[config.mk]
export PLATFORM = ihp-sg13g2
export DESIGN_NAME = rr_arbiter_4
export DESIGN_NICKNAME = d
export VERILOG_FILES = /design/src/rtl/rr_arbiter_4.sv
export SDC_FILE = /design/constraint.sdc
export NUM_CORES = 1
export LEC_CHECK = 0
export BUFFER_PORTS_ARGS = -buffer_cell sg13g2_buf_2
export CELL_PAD_IN_SITES_DETAIL_PLACEMENT = 1
export CELL_PAD_IN_SITES_GLOBAL_PLACEMENT = 2
export CORE_AREA = 18 18 81 84
export CTS_CLUSTER_SIZE = 4
export DETAILED_ROUTE_END_ITERATION = 10
export DIE_AREA = 0 0 99 102
export PLACE_DENSITY = 0.59
export SYNTH_ARGS = -nofsm -noshare
export SYNTH_HDL_FRONTEND = slang
export SYNTH_SLANG_ARGS = --single-unit
[constraint.sdc]
create_clock -name clk -period 1 [get_ports clk]
set_input_delay 0.15 -clock clk [delete_from_list [all_inputs] [get_ports clk]]
set_output_delay 0.15 -clock clk [all_outputs]
set_load 0.05 [all_outputs]
[src/rtl/rr_arbiter_4.sv]
// Four-client round-robin arbiter with registered one-hot grant and sticky ownership.
// Optional hold timeout is compiled in with RR_ARB_TIMEOUT_EN.
module rr_arbiter_4 #(
    parameter int HOLD_MAX = 8
) (
    input  logic       clk,
    input  logic       rst_n,
    input  logic [3:0] req,
    output logic [3:0] gnt,
    output logic [1:0] gnt_idx,
    output logic       gnt_valid,
    output logic       timeout
);
    typedef enum logic {IDLE, GRANT} state_t;

    state_t     state, state_nxt;
    logic [1:0] ptr, ptr_nxt, idx_nxt, sel, off;
    logic [3:0] gnt_nxt, rot;
    logic [7:0] req2;
    logic       expire;

    if (HOLD_MAX < 1 || HOLD_MAX > 255) begin : g_bad_hold
        $error("rr_arbiter_4: HOLD_MAX out of range 1..255");
    end

    // Rotate requests so the pointer client sits at bit 0, then take the lowest set bit.
    assign req2 = {req, req};
    assign rot  = req2[ptr +: 4];
    assign off  = rot[0] ? 2'd0 : rot[1] ? 2'd1 : rot[2] ? 2'd2 : 2'd3;
    assign sel  = ptr + off;

    assign gnt_valid = |gnt;

`ifdef RR_ARB_TIMEOUT_EN
    logic [7:0] hold_cnt;

    // hold_cnt counts grant cycles already completed in the current ownership.
    assign expire = (hold_cnt == 8'(HOLD_MAX - 1));

    always_ff @(posedge clk or negedge rst_n) begin
        if (!rst_n) begin
            hold_cnt <= 8'd0;
            timeout  <= 1'b0;
        end else begin
            hold_cnt <= (state == GRANT) ? hold_cnt + 8'd1 : 8'd0;
            timeout  <= (state == GRANT) && req[gnt_idx] && expire;
        end
    end
`else
    assign expire  = 1'b0;
    assign timeout = 1'b0;
`endif

    always_comb begin
        state_nxt = state;
        gnt_nxt   = gnt;
        idx_nxt   = gnt_idx;
        ptr_nxt   = ptr;
        case (state)
            IDLE: begin
                gnt_nxt = 4'b0000;
                if (|req) begin
                    state_nxt = GRANT;
                    idx_nxt   = sel;
                    gnt_nxt   = 4'b0001 << sel;
                end
            end
            GRANT: begin
                // A normal release wins over expiry; both go through IDLE.
                if (!req[gnt_idx] || expire) begin
                    state_nxt = IDLE;
                    gnt_nxt   = 4'b0000;
                    ptr_nxt   = gnt_idx + 2'd1;
                end
            end
            default: state_nxt = IDLE;
        endcase
    end

    always_ff @(posedge clk or negedge rst_n) begin
        if (!rst_n) begin
            state   <= IDLE;
            gnt     <= 4'b0000;
            gnt_idx <= 2'd0;
            ptr     <= 2'd0;
        end else begin
            state   <= state_nxt;
            gnt     <= gnt_nxt;
            gnt_idx <= idx_nxt;
            ptr     <= ptr_nxt;
        end
    end
endmodule

After elaboration in Yosys (flattened, before gate mapping)
Cells that the tools add are included.

Latch bits: 0. Output and inout port bits: 8. Logic and storage cells: 27. Register bits after elaboration: 9. Memories kept: 0. ROM bits: 0. Input port bits: 6. Bits in writable memories: 0.

Multiply operators: 0. $lt $le $gt $ge: 1. Bitwise logic cells: 2. Shift operators: 2. Add/sub/neg operators: 2. Equal/unequal tests: 1. Muxes and demuxes: 11. Reduce and logical (&&, ||, !) cells: 4. Divide/modulo/power cells: 0.

Operators with widths (count): 4-bit two-way mux (2); 4-bit one-hot mux with 2 select lines (1); 4-bit OR reduction (2); 8-bit by 3-bit indexed part select with 3-bit output (1); 1-bit two-way mux (4); 2-bit two-way mux (2); 2-bit AND reduction (2); 1-bit by 2-bit << shifter with 4-bit output, first input constant (1); 2-bit by 3-bit < comparator with 1-bit output, second input constant (1); 2-bit by 1-bit adder with 2-bit output, second input constant (1); 2-bit adder (1); 1-bit binary-select mux with 2-bit select (1); 2-bit != test, second input constant (1); 1-bit NOT (2); 1-bit one-hot mux with 2 select lines (1).

Depth between registers and ports, before layout
Gate-level depths: netlist (run 1).

Depth in word-level cells: 8. Gate-level depth with buffers: 5.

Worst setup path after synthesis (run 1)
No wires, ideal clock.

Path type: reg-to-reg. From: register gnt_idx[0]. To: register gnt[2]. Arrival time: 0.931 ns. Cell stages (with the launch flop): 5. Library setup time: 0.119 ns. Clock period less this slack: 1.050 ns. Slack: -0.050 ns. Cells stage by stage: dfrbpq_1 mux4_1 and2_1 and2_1 a21o_1.

Word-level cells in the longest chain between the ends: 3.

RTL lines: start: declaration (RTL line 10) `output logic [1:0] gnt_idx,`; start signal: assignment (RTL line 89) `gnt_idx <= idx_nxt;`; 1-bit binary-select mux with 2-bit select (RTL line 70) `if (!req[gnt_idx] || expire) begin`; 1-bit two-way mux (implied by the code) (RTL line 70); 2-bit != test (no source line); end signal: assignment (RTL line 88) `gnt <= gnt_nxt;`; end: declaration (RTL line 9) `output logic [3:0] gnt,`.

No other way between the ends. The select of a mux whose other input is x is not followed. A chain may end at the register's enable or synchronous reset.

Worst setup path in the final report (run 1)
From: register ptr[1]. To: register gnt[2].

Word-level cells in the longest chain between the ends: 8.

RTL lines: start: declaration (RTL line 17) `logic [1:0] ptr, ptr_nxt, idx_nxt, sel, off;`; start signal: assignment (RTL line 90) `ptr <= ptr_nxt;`; 8-bit by 3-bit indexed part select with 3-bit output (RTL line 28) `assign rot = req2[ptr +: 4];`; 1-bit two-way mux (RTL line 29) `assign off = rot[0] ? 2'd0 : rot[1] ? 2'd1 : rot[2] ? 2'd2 : 2'd3;`; 2-bit two-way mux (2 in series) (RTL line 29); 2-bit adder (*) (RTL line 30) `assign sel = ptr + off;`; 1-bit by 2-bit << shifter with 4-bit output (*) (RTL line 65) `gnt_nxt = 4'b0001 << sel;`; 4-bit two-way mux (*) (RTL line 62) `if (|req) begin`; 4-bit one-hot mux with 2 select lines (*) (RTL line 59) `case (state)`.

Every way passes the cells marked *; elsewhere a longest branch is shown, timed or not.

==> impl_metrics.py, run 1 <==
metrics = {
    "status": {
        "outcome": "finished, final reports clean",
    },
    "yosys": {
        "yosysUniqueCellTypes": 22,
        "syn_area_um2": 927,
        "synth.largest_area_cell": "dfrbpq_1",
        "ys_ff_latch": 9,
        "synth_comb_area_leader": "simple AND/OR/NAND/NOR gates",
        "synthMuxAreaShare_pct": 8.02,
        "synth_xor_area_share_pct": 1.57,
        "ys_seq_area_share_pct": 47.6,
        "yosysWarningCount": 1,
        "synth.avg_cell_area_um2": 16.3,
        "yosysTopAreaCellShare_pct": 47.6,
        "synth_nets": 63,
        "yosys-top-cells-area": "dfrbpq_1 48%, o21ai_1 9.8%, nand2_1 6.3%, mux4_1 4.1%, mux2_1 3.9%",
        "yosys.area_share.simple_pct": 24.5,
        "synthCells": 57,
        "synth_compound_area_share_pct": 16.2,
    },
    "worst_setup_path": {
        "cp_top_family": "compound AO/OA/AOI/OAI gates",
        "arrival_ns": 0.95,
        "cp_max_fo": 7,
        "start_kind": "register",
        "crit_path_end_kind": "register",
        "cp_data_required_time_ns": 1.04,
        "cpPeakStageDelay_ns": 0.26,
        "crit_top_cell": "o21ai_1",
        "crit_chain": "nor2b_1 > o21ai_1 > o21ai_1 > a21o_1",
        "crit_type": "register to register",
        "critPathBufInv": 0,
        "slowest_stage": "dfrbpq_1",
    },
    "power": {
        "p_leak_nw": 177,
        "powerDensity_nw_per_um2": 1640,
        "vdd_drop_max_mv": 7.41,
    },
    "sta": {
        "period_share_pct": 90.9,
        "max_freq_mhz": 1100,
        "finalCriticalPeriod_ns": 0.909,
        "setup_viol": 0,
        "drv_fanout": 0,
        "fin_setup_tns_ns": 0,
        "slew_headroom_pct": 92.2,
        "final_hold_viol_count": 0,
        "tightest_slew_ns": 0.195,
        "skew_ns": 0.00412,
        "slew_viol_final": 0,
        "rsz0062_at_grt": "no",
        "finalHoldWorstSlack_ns": 0.199,
    },
    "clocking": {
        "numCtsBuffers": 3,
        "cts_setup_buffers": 0,
        "cts_root_buffer": "buf_2",
        "h-tree-depth": 1,
        "cts_tree": "done",
        "path_clk_slew_ns": 0.06,
        "clock_sinks": 9,
        "clock_latency_ns": 0.16,
        "clk_path_buf_depth": 2,
    },
    "floorplan": {
        "pin_count": 14,
        "rows": 17,
        "fp.dieW_um": 99,
        "n_tap_cell": 0,
        "dieArea_um2": 10100,
        "start_util_pct": 23.1,
        "core-area_um2": 4010,
        "die_h_um": 102,
    },
    "global_route": {
        "grt_pass1_vias": 514,
        "grt_overflow": 0,
        "grt_pass1_wl_mm": 3.27,
        "grt_max_degree": 8,
        "antenna_found_initial": 0,
        "grt.total_usage_pct": 3.04,
    },
    "layout": {
        "fillCellCount": 307,
        "layout_common_cells": "15 x buf_2, 10 x o21ai_1, 8 x nand2_1, 7 x dfrbpq_1, 7 x buf_1",
        "n_antenna_cell": 0,
        "nets": 86,
        "drive_gt1_share_pct": 22.8,
        "area_growth_pct": 20.4,
        "final_common_cell": "buf_2",
    },
    "routing": {
        "drtIter0Drc": 14,
        "firstDrtPassIters": 4,
        "wl_metal4_um": 20,
        "wl_metal3_um": 973,
        "via_count": 472,
        "drc": 0,
        "avgViaCountPerCell": 5.97,
        "drt_wl_total_mm": 1.96,
        "metal2Wirelength_um": 968,
        "wl_per_cell_um": 24.8,
        "ant_nets": 0,
    },
    "flow_run": {
        "cap_violations": 0,
    },
    "placed_design": {
        "io_buffers": 12,
        "gp_congestion": 0.470,
        "dp.final_hpwl_mm": 1.61,
    },
    "min_path": {
        "hp-class": "primary input to asynchronous set/reset pin",
    },
}
-- repair_timing --
action | CTS | global route
setup endpoints to repair | 0 | 3
hold buffers | 0 | 0
resized for setup | 0 | 1
-- kinds of logic (layout without fill, tap and decap cells) --
family / count (synthesis) / in the layout
AO/OA/AOI/OAI: 15 / 15
XOR/XNOR: 1 / 1
buffers and inverters: 2 / 24
flip-flops: 9 / 9
multiplexers: 3 / 3
other: 1 / 1
AND/OR/NAND/NOR: 26 / 26
-- cells in the mapped netlist (all sizes together) --
master / count
nand2: 8
nand3: 1
mux4: 1
mux2: 2
o21ai: 10
a21oi: 2
nand2b: 3
or4: 1
nor2: 3
inv: 1
nor2b: 3
tielo: 1
dfrbpq: 9
xnor2: 1
buf: 1
a21o: 2
and2: 3
a22oi: 1
nand3b: 1
or2: 2
nand4: 1
-- metrics by stage --
step           instances  setup WS [ns]  instance area [µm²]  utilization (%)  total power, W
2_1_floorplan         57         0.0688                  929                -         0.00143
3_3_place_gp          75         0.0575                 1080             27.0         0.00171
3_5_place_dp          75         0.0673                 1080             27.0         0.00171
4_1_cts               79         0.0839                 1110             27.8         0.00186
5_1_grt               79         0.0209                 1120             27.8         0.00197
6_report              79         0.0907                 1120             27.8         0.00183
-- worst register-to-register path, stage by stage, from the launching register on --
cell and delay (ns):
dfrbpq_1 0.26, nor2b_1 0.13, o21ai_1 0.06, o21ai_1 0.18
a21o_1 0.15
-- report_power, final --
| group | internal (W) | switching (W) | total, W |
|---|---|---|---|
| combinational | 0.000336 | 0.000530 | 0.000866 |
| clock | 0.0000625 | 0.0000760 | 0.000139 |
| sequential | 0.000733 | 0.0000933 | 0.000826 |
-- final timing paths --
check                       start         end  slack, ns  cells after the start
setup / recovery           ptr[1]      gnt[2]       0.09                      4
hold / removal              rst_n  gnt_idx[0]       0.20                      1
setup reg to reg           ptr[1]      gnt[2]       0.09                      4
hold reg to reg            gnt[3]      gnt[3]       0.30                      2
max in group asynchronous   rst_n      gnt[2]       0.60                      2
min in group clk           gnt[3]      gnt[3]       0.30                      2
-- flip-flops by register name (all words and copies together) (netlist names) --
| signal | cells |
|---|---|
| state | 1 |
| ptr | 2 |
| gnt_idx | 2 |
| gnt | 4 |
-- routing by layer --
| layer | vias to the layer above | GRT usage, % | share of wire [%] |
|---|---|---|---|
| Metal3 | 7 | 5.20 | 50 |
| Metal5 | - | 0 | 0 |
| Metal1 | 250 | - | - |
| Metal4 | 0 | 0 | 1.0 |
| Metal2 | 215 | 7.10 | 49 |
-- cell type report --
cell class	instances	area, µm²	share of cell area (%)
Multi-Input combinational cell	45	466	41.8
Timing Repair Buffer	19	160	14.3
Tie cell	1	7.26	0.650
Sequential cell	9	445	39.8
Clock inverter	1	5.44	0.488
Clock buffer	3	27.2	2.44
Inverter	1	5.44	0.488
No activity file was read; power rests on OpenSTA's default activity.
==> run 2, diff against run 1 <==
- SETUP_SLACK_MARGIN: default -> 0.4
- SLEW_MARGIN: default -> 20
==> impl_metrics.py, run 2 (synthesis gave the netlist of run 1 again) <==
metrics = {
    "layout": {
        "layout_common_cells": "12 x buf_2, 10 x o21ai_1, 8 x nand2_1, 8 x dfrbpq_2, 7 x buf_8",
        "largest_register": "gnt",
        "fillCellCount": 289,
        "regArea_um2": 455,
        "drive_gt1_share_pct": 40.0,
        "final_area_um2": 1370,
        "area_growth_pct": 48.1,
        "nets": 92,
        "final_common_cell": "buf_2",
        "multi_input_area_um2": 477,
        "instances_no_fill": 85,
        "n_antenna_cell": 0,
        "top_regs": "gnt x4, gnt_idx x2, ptr x2",
        "largest_reg_flops": 4,
    },
    "sta": {
        "drv_fanout": 0,
        "setup_viol": 0,
        "slew_headroom_pct": 94.0,
        "slew_viol_final": 0,
        "skew_ns": 0.00205,
        "max_freq_mhz": 1140,
        "tightest_slew_ns": 0.150,
        "period_share_pct": 87.4,
        "rsz0062_at_grt": "yes",
        "fin_setup_tns_ns": 0,
        "finalCriticalPeriod_ns": 0.874,
        "final_hold_viol_count": 0,
        "setup_ws_ns": 0.126,
    },
    "power": {
        "vdd_drop_max_mv": 4.98,
        "powerDensity_nw_per_um2": 1700,
        "p_leak_nw": 169,
    },
    "global_route": {
        "grt_overflow": 0,
        "metal2_usage_pct": 8.74,
        "antenna_found_initial": 0,
        "metal3_usage_pct": 4.46,
        "grt_pass1_wl_mm": 3.47,
        "busiest_layer": "Metal2",
        "grt_max_degree": 8,
        "grt_pass1_vias": 522,
        "grtUsagemetal4_pct": 0,
        "grt.total_usage_pct": 3.19,
    },
    "floorplan": {
        "pin_count": 14,
        "dieArea_um2": 10100,
        "die_h_um": 102,
        "rows": 17,
        "fp.dieW_um": 99,
        "start_util_pct": 23.1,
        "core-area_um2": 4010,
        "n_tap_cell": 0,
    },
    "placed_design": {
        "dp.final_hpwl_mm": 1.54,
        "gp_congestion": 0.483,
        "place_area_um2": 1070,
        "place_inst": 72,
        "dp_worst_setup_slack_ns": 0.0792,
        "io_buffers": 12,
    },
    "clocking": {
        "path_clk_slew_ns": 0.06,
        "cts_tree": "done",
        "numCtsBuffers": 3,
        "h-tree-depth": 1,
        "clock_sinks": 9,
        "hold_buffers": 0,
        "clock_latency_ns": 0.16,
        "clk_path_buf_depth": 2,
        "cts_root_buffer": "buf_2",
    },
    "routing": {
        "avgViaCountPerCell": 5.59,
        "wl_per_cell_um": 25.2,
        "ant_nets": 0,
        "drtIter0Drc": 42,
        "drt_wl_total_mm": 2.14,
        "firstDrtPassIters": 3,
        "drc": 0,
        "via_count": 475,
    },
    "worst_setup_path": {
        "cp_max_fo": 5,
        "start_kind": "register",
        "slowest_stage": "mux4_1",
        "arrival_ns": 0.92,
        "cpPeakStageDelay_ns": 0.25,
        "crit_chain": "mux4_1 > and2_2 > and2_1 > a21o_1",
        "cp_data_required_time_ns": 1.05,
        "crit_type": "register to register",
        "crit_path_end_kind": "register",
    },
    "min_path": {
        "hp-class": "primary input to asynchronous set/reset pin",
    },
    "flow_run": {
        "cap_violations": 0,
    },
    "status": {
        "outcome": "finished, final reports clean",
    },
}
[run 2: changes by cell type in the layout (fill, tap and decap cells not counted), sizes merged]
| cell | delta |
|---|---|
| buf | +6 |
[run 2: layer usage]
layer,share of wire (%),wire (µm),vias to the layer above
Metal3,42,891,2
Metal4,0,0,0
Metal1,-,-,260
Metal2,58,1250,213
Metal5,0,0,-
[run 2: final timing paths]
check / cells after the start / to / slack [ns] / startpoint
max in group asynchronous: 2 / gnt[1] / 0.58 / rst_n
min reg2reg: 2 / gnt[0] / 0.31 / gnt[0]
min: 1 / gnt_idx[0] / 0.20 / rst_n
max reg2reg: 4 / gnt[2] / 0.13 / gnt_idx[0]
min in group clk: 2 / gnt[0] / 0.31 / gnt[0]
max: 4 / gnt[2] / 0.13 / gnt_idx[0]
[run 2: layout make-up]
class	instances	area share, %
multi-input combinational	45	34.7
sequential	9	33.2
timing repair buffer	25	28.8
clock buffer	3	1.98
tie	1	0.528
clock inverter	1	0.396
inverter	1	0.396
[run 2: timing repair]
| item | CTS | global route |
|---|---|---|
| resized for setup | 22 | 7 |
| endpoints found under the hold margin | 0 | 0 |
| pin swaps | 10 | 0 |
| setup buffers | 5 | 4 |
| endpoints found under the setup margin | 16 | 16 |
[run 2: where the power goes]
| group | switching, W | internal, W |
|---|---|---|
| combinational | 0.000594 | 0.000729 |
| sequential | 0.000120 | 0.000753 |
| clock | 0.0000785 | 0.0000626 |
[run 2: critical path, delay by kind of cell (launching register included)]
kind,cells,cell delay (ns)
multiplexers,1,0.25
AND/OR/NAND/NOR,2,0.20
flip-flops,1,0.22
AO/OA/AOI/OAI,1,0.10
[run 2: stage by stage]
step,hold slack [ns],power (W),util [%]
after floorplan,0.247,0.00145,-
after global placement,0.286,0.00171,26.7
after detailed placement,0.290,0.00171,26.7
after CTS,0.199,0.00220,32.0
after global routing,0.192,0.00247,34.3
final,0.198,0.00234,34.3
==> run 3, diff against run 2 <==
- ABC_AREA: default -> 1
- CAP_MARGIN: default -> 20
- PLACE_DENSITY: 0.59 -> 0.71
==> impl_metrics.py, run 3 <==
metrics = {
    "sta": {
        "period_share_pct": 99.9,
        "slew_viol_final": 0,
        "skew_ns": 0.00278,
        "rsz0062_at_grt": "yes",
        "fin_setup_tns_ns": 0,
        "drv_fanout": 0,
        "max_freq_mhz": 1000,
        "final_hold_viol_count": 0,
        "slew_headroom_pct": 93.8,
        "setup_viol": 0,
        "tightest_slew_ns": 0.156,
        "finalCriticalPeriod_ns": 0.999,
        "setup_ws_ns": 0.00123,
    },
    "min_path": {
        "hp-class": "primary input to asynchronous set/reset pin",
    },
    "yosys": {
        "synth_xor_area_share_pct": 1.27,
        "yosys-top-cells-area": "dfrbpq_1 39%, nand2_1 15%, nand2_2 12%, o21ai_1 5.6%, inv_1 3.8%",
        "synth_compound_area_share_pct": 10.0,
        "synthFlopType": "dfrbpq_1",
        "ys_seq_area_share_pct": 38.7,
        "yosysUniqueCellTypes": 19,
        "synth_comb_area_leader": "simple AND/OR/NAND/NOR gates",
        "yosys.area_share.simple_pct": 42.8,
        "syn_area_um2": 1140,
        "ys_top_cells_by_count": "23 x nand2_1, 13 x nand2_2, 9 x dfrbpq_1",
        "synth_nets": 94,
        "yosysWarningCount": 1,
        "yosysTopAreaCellShare_pct": 38.7,
        "ys_ff_latch": 9,
        "yosysMostFrequentCell": "nand2_1",
        "synth.avg_cell_area_um2": 12.9,
        "synth.largest_area_cell": "dfrbpq_1",
        "synthMuxAreaShare_pct": 0,
        "synthCells": 88,
    },
    "layout": {
        "top_regs": "gnt x4, gnt_idx x2, ptr x2",
        "nets": 128,
        "final_area_um2": 1710,
        "largest_register": "gnt",
        "final_core_util_pct": 42.7,
        "drive_gt1_share_pct": 51.2,
        "largest_reg_flops": 4,
        "n_antenna_cell": 0,
        "fillCellCount": 290,
        "final_common_cell": "nand2_2",
        "area_growth_pct": 50.3,
        "layout_common_cells": "21 x nand2_2, 15 x nand2_1, 12 x buf_2, 11 x buf_1, 8 x dfrbpq_2",
    },
    "routing": {
        "avgViaCountPerCell": 5.10,
        "via_count": 617,
        "drt_wl_total_mm": 2.55,
        "metal2Wirelength_mm": 1.58,
        "wl_per_cell_um": 21.1,
        "drtIter0Drc": 22,
        "firstDrtPassIters": 4,
        "ant_nets": 0,
        "wl_metal4_um": 6,
        "wl_metal3_um": 960,
        "drc": 0,
    },
    "floorplan": {
        "dieArea_um2": 10100,
        "start_util_pct": 28.4,
        "die_h_um": 102,
        "rows": 17,
        "core-area_um2": 4010,
        "n_tap_cell": 0,
        "pin_count": 14,
        "fp.dieW_um": 99,
    },
    "global_route": {
        "grt_pass1_wl_mm": 3.97,
        "grt_pass1_vias": 648,
        "grt_overflow": 0,
        "grt.total_usage_pct": 3.59,
        "antenna_found_initial": 0,
        "grt_max_degree": 9,
    },
    "clocking": {
        "numCtsBuffers": 3,
        "h-tree-depth": 1,
        "cts_tree": "done",
        "clk_path_buf_depth": 2,
        "path_clk_slew_ns": 0.06,
        "cts_root_buffer": "buf_2",
        "hold_buffers": 0,
        "clock_latency_ns": 0.16,
        "clock_sinks": 9,
    },
    "power": {
        "vdd_drop_max_mv": 5.18,
        "p_leak_nw": 147,
        "powerDensity_nw_per_um2": 1570,
        "power_w": 0.00269,
    },
    "placed_design": {
        "gp_congestion": 0.451,
        "dp.final_hpwl_mm": 1.86,
        "dp_worst_setup_slack_ns": -0.0205,
        "io_buffers": 12,
        "place_area_um2": 1280,
    },
    "worst_setup_path": {
        "start_kind": "register",
        "cp_data_required_time_ns": 1.05,
        "arrival_ns": 1.05,
        "cp_max_fo": 8,
        "ff2ff_path_depth": 10,
        "r2r_end": "gnt[0]",
        "crit_path_end_kind": "register",
        "r2r_start": "ptr[0]",
        "crit_type": "register to register",
        "r2r_setup_slack_ns": 0.001,
    },
    "flow_run": {
        "cap_violations": 0,
    },
    "status": {
        "outcome": "finished, final reports clean",
    },
}
-- run 3: worst max path at each step --
stage               slack (ns)    from     end  cells past startpoint
detailed placement       -0.02  req[1]  gnt[0]                      9
CTS                      0.003  ptr[0]  gnt[0]                     10
global route             -0.10  ptr[0]  gnt[2]                     11
global placement        -0.001  req[1]  gnt[0]                      9
floorplan                 0.12  ptr[0]  gnt[0]                     12
finish                   0.001  ptr[0]  gnt[0]                     10
-- run 3: where the power goes --
| group | internal [W] | switching, W |
|---|---|---|
| logic | 0.000851 | 0.000841 |
| clock network | 0.0000626 | 0.0000785 |
| registers | 0.000728 | 0.000129 |
| total | 0.00164 | 0.00105 |
-- run 3: layer usage --
metal / global-route usage (%) / vias to the layer above / part of all wire, %
Metal1: - / 345 / -
Metal4: 0 / 0 / 0.24
Metal2: 9.36 / 270 / 62
Metal3: 5.39 / 2 / 38
Metal5: 0 / - / 0
-- run 3: what timing repair did --
item	in CTS	in global routing
gates resized for setup	23	18
endpoints found under the hold margin	0	0
pin swaps	5	5
setup endpoints to repair	16	16
setup buffers	5	9
-- run 3: cell families (layout without fill, tap and decap cells) --
family	Yosys count	in the layout
AND/OR/NAND/NOR	55	55
AO/OA/AOI/OAI	12	12
flip-flops	9	9
other	1	1
buffers and inverters	10	43
XOR/XNOR	1	1
-- run 3: critical path: stages, from the launching register on --
cell and delay [ns]:
dfrbpq_2 0.26, inv_4 0.04, nand2_2 0.03, nand2_2 0.07, buf_1 0.08, nor3_1 0.12
nor2_2 0.08, nand2_2 0.04, nand2_2 0.07, nand2_2 0.05, nand2_1 0.04
-- run 3: cell type report --
class | count | area, µm² | area share, %
repair buffers | 31 | 508 | 29.7
clock inverters | 1 | 5.44 | 0.318
tie cells | 1 | 7.26 | 0.424
inverters | 8 | 54.4 | 3.18
clock buffers | 3 | 27.2 | 1.59
multi-input cells | 68 | 655 | 38.2
flip-flops and latches | 9 | 455 | 26.6
-- run 3: stage by stage --
stage / hold slack (ns) / std cells
final: 0.201 / 121
after CTS: 0.195 / 112
after global routing: 0.195 / 121
after detailed placement: 0.297 / 103
after floorplan: 0.247 / 88
after global placement: 0.295 / 103
